**src/rtl/flow_step_ctrl_pkg.sv**
```systemverilog
// Shared types and defaults for the rotating-LED pacing controller.
package flow_pkg;

  typedef enum logic [0:0] {
    ST_RUN   = 1'b0,
    ST_PAUSE = 1'b1
  } state_e;

  localparam int SPEED_W = 2;

  localparam logic DIR_TO_LSB = 1'b0;
  localparam logic DIR_TO_MSB = 1'b1;

  localparam int DEF_BASE_DIV  = 50_000_000;
  localparam int DEF_DB_CYCLES = 1_000_000;

endpackage

```
**src/rtl/flow_step_ctrl_btn_debounce.sv**
```systemverilog
// Pushbutton conditioner: 2-flop synchronizer, stable-level debouncer and
// a one-cycle press pulse on each accepted 0->1 transition.
module btn_debounce #(
  parameter int DB_CYCLES = 1_000_000,
  parameter int DB_WIDTH  = 20
) (
  input  logic clk,
  input  logic rst,
  input  logic raw,
  output logic level,
  output logic press
);

  logic                s1;
  logic                sync;
  logic [DB_WIDTH-1:0] cnt;
  logic                accept;

  // Accept once the synced input has disagreed for DB_CYCLES consecutive cycles.
  assign accept = (sync != level) && (cnt == DB_WIDTH'(DB_CYCLES - 1));

  always_ff @(posedge clk or posedge rst) begin
    if (rst) begin
      s1    <= 1'b0;
      sync  <= 1'b0;
      level <= 1'b0;
      cnt   <= '0;
      press <= 1'b0;
    end else begin
      s1    <= raw;
      sync  <= s1;
      press <= accept && sync;
      if (sync == level) begin
        cnt <= '0;
      end else if (accept) begin
        level <= sync;
        cnt   <= '0;
      end else begin
        cnt <= cnt + DB_WIDTH'(1);
      end
    end
  end

endmodule

```
**src/rtl/flow_step_ctrl.sv**
```systemverilog
// Step-strobe pacing for the rotating-LED shifter: run/pause, direction and
// four rates. Define SINGLE_STEP_EN to add the btn_step single-step button.
module flow_step_ctrl
  import flow_pkg::*;
#(
  parameter int BASE_DIV  = DEF_BASE_DIV,
  parameter int DIV_WIDTH = 26,
  parameter int DB_CYCLES = DEF_DB_CYCLES,
  parameter int DB_WIDTH  = 20
) (
  input  logic               clk,
  input  logic               rst,
  input  logic               btn_pause,
  input  logic               btn_dir,
  input  logic [SPEED_W-1:0] speed,
`ifdef SINGLE_STEP_EN
  input  logic               btn_step,
`endif
  output logic               step,
  output logic               dir,
  output logic               running
);

  localparam logic [DIV_WIDTH-1:0] BASE = DIV_WIDTH'(BASE_DIV);

  state_e               state;
  state_e               state_next;
  logic                 pause_level;
  logic                 pause_press;
  logic                 dir_level;
  logic                 dir_press;
  logic [SPEED_W-1:0]   speed_s1;
  logic [SPEED_W-1:0]   speed_sync;
  logic [DIV_WIDTH-1:0] count;
  logic [DIV_WIDTH-1:0] period;
  logic [DIV_WIDTH-1:0] period_next;
  logic                 advance;
  logic                 terminal;
  logic                 run_step;
  logic                 single_step;
  logic                 unused_levels;

  btn_debounce #(.DB_CYCLES(DB_CYCLES), .DB_WIDTH(DB_WIDTH)) u_db_pause (
    .clk   (clk),
    .rst   (rst),
    .raw   (btn_pause),
    .level (pause_level),
    .press (pause_press)
  );

  btn_debounce #(.DB_CYCLES(DB_CYCLES), .DB_WIDTH(DB_WIDTH)) u_db_dir (
    .clk   (clk),
    .rst   (rst),
    .raw   (btn_dir),
    .level (dir_level),
    .press (dir_press)
  );

  always_ff @(posedge clk or posedge rst) begin
    if (rst) begin
      speed_s1   <= '0;
      speed_sync <= '0;
    end else begin
      speed_s1   <= speed;
      speed_sync <= speed_s1;
    end
  end

  always_comb begin
    state_next = state;
    case (state)
      ST_RUN:   if (pause_press) state_next = ST_PAUSE;
      ST_PAUSE: if (pause_press) state_next = ST_RUN;
      default:  state_next = ST_RUN;
    endcase
  end

  always_ff @(posedge clk or posedge rst) begin
    if (rst) begin
      state <= ST_RUN;
      dir   <= DIR_TO_LSB;
    end else begin
      state <= state_next;
      if (dir_press) dir <= ~dir;
    end
  end

  assign running = (state == ST_RUN);

  // A pause press freezes the count on its own cycle, so a press landing on
  // the terminal count leaves it at period-1 and the step fires on resume.
  assign period_next = BASE >> speed_sync;
  assign advance     = (state == ST_RUN) && !pause_press;
  assign terminal    = (count == period - DIV_WIDTH'(1));
  assign run_step    = advance && terminal;

  always_ff @(posedge clk or posedge rst) begin
    if (rst) begin
      count  <= '0;
      period <= BASE;
    end else if (advance) begin
      if (terminal) begin
        count  <= '0;
        period <= period_next;
      end else begin
        count <= count + DIV_WIDTH'(1);
      end
    end
  end

`ifdef SINGLE_STEP_EN
  logic step_level;
  logic step_press;
  logic single_q;

  btn_debounce #(.DB_CYCLES(DB_CYCLES), .DB_WIDTH(DB_WIDTH)) u_db_step (
    .clk   (clk),
    .rst   (rst),
    .raw   (btn_step),
    .level (step_level),
    .press (step_press)
  );

  always_ff @(posedge clk or posedge rst) begin
    if (rst) single_q <= 1'b0;
    else     single_q <= step_press && (state == ST_PAUSE);
  end

  assign single_step   = single_q;
  assign unused_levels = ^{pause_level, dir_level, step_level};
`else
  assign single_step   = 1'b0;
  assign unused_levels = ^{pause_level, dir_level};
`endif

  assign step = run_step | single_step;

endmodule

```
**config.mk**
```make
export PLATFORM = ihp-sg13g2
export DESIGN_NAME = flow_step_ctrl
export DESIGN_NICKNAME = d
export VERILOG_FILES = /design/src/rtl/flow_step_ctrl_pkg.sv /design/src/rtl/flow_step_ctrl_btn_debounce.sv /design/src/rtl/flow_step_ctrl.sv
export SDC_FILE = /design/constraint.sdc
export NUM_CORES = 1
export LEC_CHECK = 0
export BUFFER_PORTS_ARGS = -buffer_cell sg13g2_buf_2
export CORE_ASPECT_RATIO = 1.4
export CORE_MARGIN = 17
export CORE_UTILIZATION = 66
export DETAILED_ROUTE_END_ITERATION = 8
export PLACE_DENSITY = 0.89
export SYNTH_ARGS = -nofsm -noshare
export SYNTH_HDL_FRONTEND = slang
export SYNTH_SLANG_ARGS = --single-unit
```
**constraint.sdc**
```tcl
create_clock -name clk -period 3.6 [get_ports clk]
set_input_delay 0.72 -clock clk [delete_from_list [all_inputs] [get_ports clk]]
set_output_delay 0.72 -clock clk [all_outputs]
set_load 0.02 [all_outputs]
```
==> results of run 1 <==
## power by group through the flow
stage	clock network, mW	logic [mW]	registers, mW
global placement	0	0.0283	1.39
detailed placement	0	0.0299	1.39
CTS	0.582	0.0303	1.37
global route	0.621	0.0337	1.37
floorplan	0	0.0193	1.39
finish	0.571	0.0298	1.37
## registers in the layout, indices dropped and copies added, names as in the netlist, 2 cells and up
register	flops
u_db_dir.cnt	20
speed_s1	2
speed_sync	2
period	11
count	26
u_db_pause.cnt	20
## per-stage QoR
stage,hold WS (ns),setup slack (ns),cell area [um2],utilization
global route,0.2032,1.219,8493,0.7097
global placement,0.1852,1.768,8074,0.6747
floorplan,0.1836,1.101,8061,-
detailed placement,0.1842,1.728,8074,0.6747
CTS,0.1930,1.370,8493,0.7097
finish,0.1915,1.396,8493,0.7097
## layer usage
metal	vias up	wire length [um]
Metal1	1567	-
Metal2	1300	6194
Metal3	52	3787
Metal4	0	198
Metal5	-	0
## how the worst max path moves through the flow
stage,start,endpoint,slack [ns],cells past startpoint
2_1_floorplan,rst,count[0],1.10,1
3_5_place_dp,rst,count[19],1.73,6
6_report,state,step,1.40,6
4_1_cts,state,step,1.37,6
5_1_grt,state,step,1.22,6
3_3_place_gp,rst,count[20],1.77,6
## worst max-delay path, cell delays in order, from the launching register on
cell,delay [ns]
dfrbpq_1,0.20
nand2b_1,0.16
nor3_1,0.31
nand2b_1,0.11
or2_1,0.11
nor4_1,0.13
buf_2,0.14
## logic make-up after synthesis
logic type	synth area share
multiplexers	0.02926
buffers and inverters	0.03714
XOR/XNOR	0.1386
AO/OA/AOI/OAI	0.01799
flip-flops	0.5530
AND/OR/NAND/NOR	0.2240
## cells in the final DEF (no fill, tap or decap), types with 2 or more instances in the layout
master,n
nor4_1,10
nor2b_1,10
and2_1,11
inv_1,21
buf_1,21
xnor2_1,41
buf_8,16
nor4_2,2
nand3_1,16
a21oi_1,4
xor2_1,36
or2_1,5
mux2_1,13
nor2_1,74
and4_1,6
buf_2,8
nand2b_1,6
a21o_1,3
or4_1,3
and3_1,4
nor2_2,3
nor3_1,12
a22oi_1,4
dfrbpq_1,91
nand2_1,26
o21ai_1,3
nand4_1,14
## final cells by class
| class | instances | area share |
|---|---|---|
| flip-flops and latches | 91 | 0.5249 |
| clock buffers | 17 | 0.04614 |
| repair buffers | 29 | 0.02649 |
| multi-input cells | 307 | 0.3890 |
| inverters | 16 | 0.01025 |
| clock inverters | 5 | 0.003204 |
==> impl_metrics.yaml, run 1 <==
status:
  outcome: "complete, but fails checks"
  failed_checks: "max-fanout violations"
placed_design:
  io_buffers: 8
  dpl.cell_count: 443
  dp_hpwl_mm: 7.561
  gp_congestion: 0.4723
critical_path:
  reg2reg_depth: 7
  ff2ff_setup_slack_ns: 1.74
  r2r_end: "period[23]"
  crit_path_start_kind: "register"
  worstReg2RegStart: "state"
  crit_path_max_fanout: 5
  worstPathArrival_ns: 1.48
  worstSetupPathType: "reg -> out"
  crit_path_end_kind: "output pin"
  worstPathRequired_ns: 2.88
clock_tree:
  cts_resized: 0
  postCtsHoldBufs: 0
  clock_sinks: 91
  root_buffer: "buf_4"
  cts_buffer_depth: 2
  cts_tree: "done"
  clk-insertion-delay-late_ns: 0.33
  cts_made_buffers: 17
  htreeDepth: 4
  clkTransAtPathRegs_ns: 0.03
  cts_setup_buffers: 0
detailed_routing:
  drc: 0
  ant_nets: 0
  wl_per_cell_um: 21.89
  via_count: 2919
  routed_via_density: 6.277
  dr.first_iter.drc_count: 152
  routed_wl_mm: 10.18
  first_pass_iters: 4
sta:
  fmax_ghz: 0.4538
  fin_skew_ns: 0.006035
  drv_slew: 0
  hold_viol: 0
  setup_viol: 0
  period_share: 0.6121
  slew_headroom: 0.8622
  fin_crit_ns: 2.204
  tightest_slew_ns: 0.3455
  tns_ns: 0
  fanout_violations: 1
  rsz0062_at_grt: "no"
power:
  leakagePower_nw: 262.9
  powerDensity_nw_per_um2: 232.6
  peakVddDrop_v: 0.001800
  p_switching_mw: 0.2588
  p_clk_frac: 0.289
  combPwrFrac: 0.015
  total_power_mw: 1.976
  p_int_mw: 1.717
  seqPwrFrac: 0.696
  p_sw_frac: 0.1310
logic_synthesis:
  yosys.area.top_type: "dfrbpq_1"
  yosysSeqAreaShare: 0.5530
  yosysMostFrequentCell: "dfrbpq_1"
  synthDominantCellAreaShare: 0.5530
  syn-cell-area_um2: 8061
  syn_area_per_cell_um2: 18.40
  syn_inst: 438
  synth_top_flop_cell: "dfrbpq_1"
  syn_nets: 444
  synth_common_cells: "dfrbpq_1 (91), nor2_1 (74), xnor2_1 (41)"
  ys_warn_count: 1
  synthTopCellsByArea: "dfrbpq_1 (55%), xnor2_1 (7.4%), nor2_1 (6.7%)"
  synth-seq-cells: 91
  synth_cell_type_count: 28
layout:
  fin_cells: 465
  multi_input_area_um2: 3304
  layout-drive-gt1-share: 0.06667
  num-fill-cells: 518
  seqCellArea_um2: 4458
  fin_nets: 468
  n_antenna_cell: 0
  area_growth_pct: 5.357
die:
  io_pins: 9
  row_count: 34
  core_region_area_um2: 11970
  tap_cells: 0
  die_w_um: 127.4
  die_y_um: 164.8
  die-area_um2: 20990
  initial_core_util: 0.6736
min_path:
  hold_path_end: "u_db_pause.sync"
  holdPathStages: 0
  hp-class: "reg -> reg"
  hold_start: "u_db_pause.s1"
grt:
  antenna_found_initial: 0
  metal3_usage: 0.09641
  overflow: 0
  grt_pass1_vias: 2886
  grt_start_max_net_pins: 17
  grt-busiest-layer: "Metal2"
  globalRoutemetal4Util: 0
  grt_pass1_wl_mm: 17.31
  use_metal2: 0.2109
  grtUsageTotal: 0.07339
job:
  drv_cap: 0
Power figures use the tool's default switching activity.
==> inputs of run 2 (changes only) <==
ABC_AREA = 1   (was unset)
CORE_UTILIZATION = 55   (was 66)
PLACE_DENSITY = 0.79   (was 0.89)
clock period = 2 ns   (was 3.6 ns; I/O delays follow)
==> impl_metrics.yaml, run 2 <==
status:
  outcome: "complete, but fails checks"
  failed_checks: "max-fanout violations"
layout:
  layout-drive-gt1-share: 0.1014
  num-fill-cells: 707
  layout_common_cells: "nor2_1 (98), inv_1 (96), dfrbpq_1 (88), nor3_1 (61), nand2_1 (50)"
  finish.instance_area_um2: 9306
  multi_input_area_um2: 3224
  reg.largest.list: "count (26), u_db_dir.cnt (20), u_db_pause.cnt (20)"
  area_growth_pct: 13.93
  fin_nets: 595
  seqCellArea_um2: 4463
  largest_reg_flops: 26
  fin_cells: 592
  n_antenna_cell: 0
  layout_commonest_cell: "nor2_1"
  regMostFlops: "count"
placed_design:
  gp_congestion: 0.4822
  dpl_cell_area_um2: 8402
  dpl.cell_count: 564
  io_buffers: 8
  place_ws_ns: 0.1556
  dp_hpwl_mm: 9.262
die:
  io_pins: 9
  tap_cells: 0
  die_w_um: 137.0
  die-area_um2: 24410
  die_y_um: 178.2
  initial_core_util: 0.5712
  row_count: 37
  core_region_area_um2: 14300
grt:
  grtUsageTotal: 0.07431
  grt_pass1_wl_mm: 20.91
  grt_start_max_net_pins: 17
  grt_pass1_vias: 3583
  antenna_found_initial: 0
  overflow: 0
detailed_routing:
  first_pass_iters: 4
  routed_wl_mm: 12.43
  drc: 0
  via_count: 3652
  routed_via_density: 6.169
  wl_per_cell_um: 21.00
  ant_nets: 0
  dr.first_iter.drc_count: 246
job:
  drv_cap: 0
logic_synthesis:
  synth-seq-cells: 91
  synthDominantCellAreaShare: 0.5458
  syn_area_per_cell_um2: 15.18
  ys_warn_count: 1
  synth_common_cells: "nor2_1 (102), inv_1 (94), dfrbpq_1 (91)"
  syn-cell-area_um2: 8168
  synthTopCellsByArea: "dfrbpq_1 (55%), nor2_1 (9.1%), nor3_1 (7.0%)"
  yosysMostFrequentCell: "nor2_1"
  yosys.area.top_type: "dfrbpq_1"
  syn_inst: 538
  synth_top_flop_cell: "dfrbpq_1"
  synth_cell_type_count: 27
  yosysSeqAreaShare: 0.5458
  syn_nets: 544
power:
  leakagePower_nw: 361.9
  powerDensity_nw_per_um2: 457.9
  peakVddDrop_v: 0.004933
critical_path:
  crit_family: "simple AND/OR/NAND/NOR gates"
  cp_slowest_stage_delay_ns: 0.20
  cp_slowest_cell: "dfrbpq_2"
  crit_top_cell: "nand3_1"
  worstSetupPathType: "reg -> out"
  crit_path_max_fanout: 3
  worstPathArrival_ns: 1.49
  crit_chain: "nor2_2 > nand3_1 > buf_2 > buf_1 > xnor2_1 > nand2_1 > inv_1 > nor3_2 > nand3_1 > inv_2 > buf_8"
  critical_path_buf_inv_count: 5
  worstPathRequired_ns: 1.60
  crit_path_start_kind: "register"
  crit_path_end_kind: "output pin"
clock_tree:
  cts_tree: "done"
  clock_sinks: 91
  cts_buffer_depth: 2
  root_buffer: "buf_8"
  htreeDepth: 4
  postCtsHoldBufs: 0
  cts_made_buffers: 17
  clkTransAtPathRegs_ns: 0.03
  clk-insertion-delay-late_ns: 0.30
sta:
  tns_ns: 0
  drv_slew: 0
  fanout_violations: 1
  fin_skew_ns: 0.007802
  fin_crit_ns: 1.893
  finalWorstSetupSlack_ns: 0.1069
  slew_headroom: 0.8823
  tightest_slew_ns: 0.2951
  setup_viol: 0
  period_share: 0.9466
  hold_viol: 0
  hold_slack_ns: 0.1935
  fmax_ghz: 0.5282
min_path:
  hp-class: "in -> reg"
## run 2: routing by layer
metal,up-vias,GRT usage,routed length (um)
Metal1,1911,-,-
Metal2,1615,0.2113,7068
Metal3,124,0.09850,4510
Metal4,2,0.004678,849
Metal5,-,0,1
## run 2: cells by family after synthesis
| kind of cell | count (synthesis) | synth area share |
|---|---|---|
| compound gates | 38 | 0.04664 |
| xor+xnor | 21 | 0.03732 |
| buf+inv | 98 | 0.06664 |
| flops | 91 | 0.5458 |
| simple gates | 290 | 0.3036 |
## run 2: final timing paths
check / slack, ns / endpoint / from / cells past startpoint
min in group asynchronous: 0.32 / u_db_pause.cnt[17] / rst / 2
max in group asynchronous: 1.14 / count[11] / rst / 4
worst min-delay path: 0.19 / u_db_dir.s1 / btn_dir / 1
worst max-delay path: 0.11 / step / period[5] / 11
worst min register to register: 0.19 / speed_sync[1] / speed_s1[1] / 0
worst max register to register: 0.25 / period[10] / period[5] / 14
## run 2: power breakdown
part | internal (mW) | switching, mW | total (mW)
Combinational | 0.0139 | 0.0387 | 0.0526
Sequential | 2.47 | 0.00532 | 2.47
Clock | 1.20 | 0.534 | 1.74
## run 2: layout make-up
cell class / count / area share
Sequential cell: 91 / 0.4796
Inverter: 94 / 0.05557
Multi-Input combinational cell: 349 / 0.3465
Clock inverter: 5 / 0.002925
Timing Repair Buffer: 36 / 0.03490
Clock buffer: 17 / 0.08052
## run 2: through the flow
stage / power [mW] / util
2_1_floorplan: 2.526 / -
3_5_place_dp: 2.546 / 0.5876
5_1_grt: 4.365 / 0.6508
3_3_place_gp: 2.544 / 0.5876
6_report: 4.261 / 0.6508
4_1_cts: 4.294 / 0.6440
## run 2: what timing repair did
action                                 4_1_cts  5_1_grt
setup endpoints to repair                    1        8
setup buffers                                3        3
pin swaps                                    2        6
endpoints found under the hold margin        0        0
gates resized for setup                      2       15
==> inputs of run 3 (changes only) <==
RECOVER_POWER = 25   (was unset)
==> impl_metrics.yaml, run 3 (same netlist as run 2, synthesis figures left out) <==
critical_path:
  worstPathArrival_ns: 1.49
  crit_top_cell: "nand3_1"
  worstPathRequired_ns: 1.60
  crit_path_start_kind: "register"
  cp_slowest_cell: "dfrbpq_2"
  crit_path_end_kind: "output pin"
  worstSetupPathType: "reg -> out"
  crit_chain: "nor2_2 > nand3_1 > buf_2 > buf_1 > xnor2_1 > nand2_1 > inv_1 > nor3_2 > nand3_1 > inv_2 > buf_8"
  cp_slowest_stage_delay_ns: 0.20
  ff2ff_setup_slack_ns: 0.25
  crit_path_max_fanout: 3
layout:
  n_antenna_cell: 0
  reg.largest.list: "count (26), u_db_dir.cnt (20), u_db_pause.cnt (20)"
  num-fill-cells: 706
  area_growth_pct: 13.90
  layout_commonest_cell: "nor2_1"
  layout_common_cells: "nor2_1 (98), inv_1 (97), dfrbpq_1 (88), nor3_1 (61), nand2_1 (50)"
  final_util: 0.6507
  largest_reg_flops: 26
  layout-drive-gt1-share: 0.09966
  fin_nets: 595
  regMostFlops: "count"
clock_tree:
  clk-insertion-delay-late_ns: 0.30
  cts_buffer_depth: 2
  root_buffer: "buf_8"
  clock_sinks: 91
  htreeDepth: 4
  clkTransAtPathRegs_ns: 0.03
  cts_made_buffers: 17
  cts_tree: "done"
sta:
  fanout_violations: 1
  fin_crit_ns: 1.893
  hold_viol: 0
  fmax_ghz: 0.5282
  period_share: 0.9466
  hold_slack_ns: 0.1935
  drv_slew: 0
  slew_headroom: 0.8823
  setup_viol: 0
  tns_ns: 0
  fin_skew_ns: 0.007802
  tightest_slew_ns: 0.2951
grt:
  antenna_found_initial: 0
  grtUsageTotal: 0.07431
  grt_pass1_wl_mm: 20.91
  grt_pass1_vias: 3583
  grt_start_max_net_pins: 17
  overflow: 0
placed_design:
  io_buffers: 8
  dp_hpwl_mm: 9.262
  gp_congestion: 0.4822
die:
  die_y_um: 178.2
  tap_cells: 0
  core_region_area_um2: 14300
  die_w_um: 137.0
  row_count: 37
  io_pins: 9
  die-area_um2: 24410
  initial_core_util: 0.5712
detailed_routing:
  routed_via_density: 6.169
  ant_nets: 0
  top_layer: "Metal5"
  dr_wl_metal4_um: 849
  dr.first_iter.drc_count: 246
  drc: 0
  wirelength_metal2_mm: 7.068
  first_pass_iters: 4
  via_count: 3652
  routed_wl_mm: 12.43
  metal3_length_mm: 4.510
  wl_per_cell_um: 21.00
power:
  p_switching_mw: 0.5777
  p_clk_frac: 0.408
  p_int_mw: 3.683
  leakagePower_nw: 362.2
  peakVddDrop_v: 0.004933
  powerDensity_nw_per_um2: 458.0
  p_sw_frac: 0.1356
  combPwrFrac: 0.012
  seqPwrFrac: 0.580
status:
  failed_checks: "max-fanout violations"
  outcome: "complete, but fails checks"
min_path:
  hp-class: "in -> reg"
job:
  drv_cap: 0
-- run 3: changes by cell type in the layout (fill, tap and decap cells not counted) --
cell / before / now
inv_2: 3 / 2
inv_1: 96 / 97
-- run 3: layer usage --
metal / GRT usage / vias up
Metal1: - / 1911
Metal2: 0.2113 / 1615
Metal3: 0.09850 / 124
Metal4: 0.004678 / 2
Metal5: 0 / -
-- run 3: per-stage QoR --
step / power (mW) / std cells / cell area [um2] / worst slack [ns]
after detailed placement: 2.546 / 564 / 8402 / 0.1556
after global placement: 2.544 / 564 / 8402 / 0.2843
final: 4.261 / 592 / 9304 / 0.1069
after global routing: 4.365 / 592 / 9304 / -0.002573
after CTS: 4.294 / 589 / 9208 / 0.006215
after floorplan: 2.526 / 538 / 8170 / 0.4635
-- run 3: power groups by stage --
stage | sequential (mW) | combinational [mW] | clock [mW]
after global routing | 2.47 | 0.0594 | 1.83
after floorplan | 2.49 | 0.0326 | 0
after CTS | 2.47 | 0.0535 | 1.77
final | 2.47 | 0.0525 | 1.74
after detailed placement | 2.49 | 0.0529 | 0
after global placement | 2.49 | 0.0516 | 0
-- run 3: worst paths after layout --
path | startpoint | end | cells after the start
max | period[5] | step | 11
min | btn_dir | u_db_dir.s1 | 1
max reg2reg | period[5] | period[10] | 14
min reg2reg | speed_s1[1] | speed_sync[1] | 0
max in group asynchronous | rst | count[11] | 4
min in group asynchronous | rst | u_db_pause.cnt[17] | 2
-- run 3: area by class of cell --
class,count,area (um2),share of cell area
Sequential cell,91,4463,0.4797
Multi-Input combinational cell,349,3224,0.3465
Clock buffer,17,749.3,0.08054
Inverter,94,515.3,0.05538
Timing Repair Buffer,36,324.8,0.03491
Clock inverter,5,27.22,0.002925
-- run 3: critical path, delay by kind of cell, from the launching register on --
kind / cells / cell delay (ns)
xor+xnor: 1 / 0.12
buf+inv: 5 / 0.41
flops: 1 / 0.20
simple gates: 5 / 0.48
-- run 3: repair_timing --
item,4_1_cts,5_1_grt
endpoints found under the setup margin,1,8
hold buffers,0,0
setup buffers,3,3
pin swaps,2,6
resized for setup,2,15
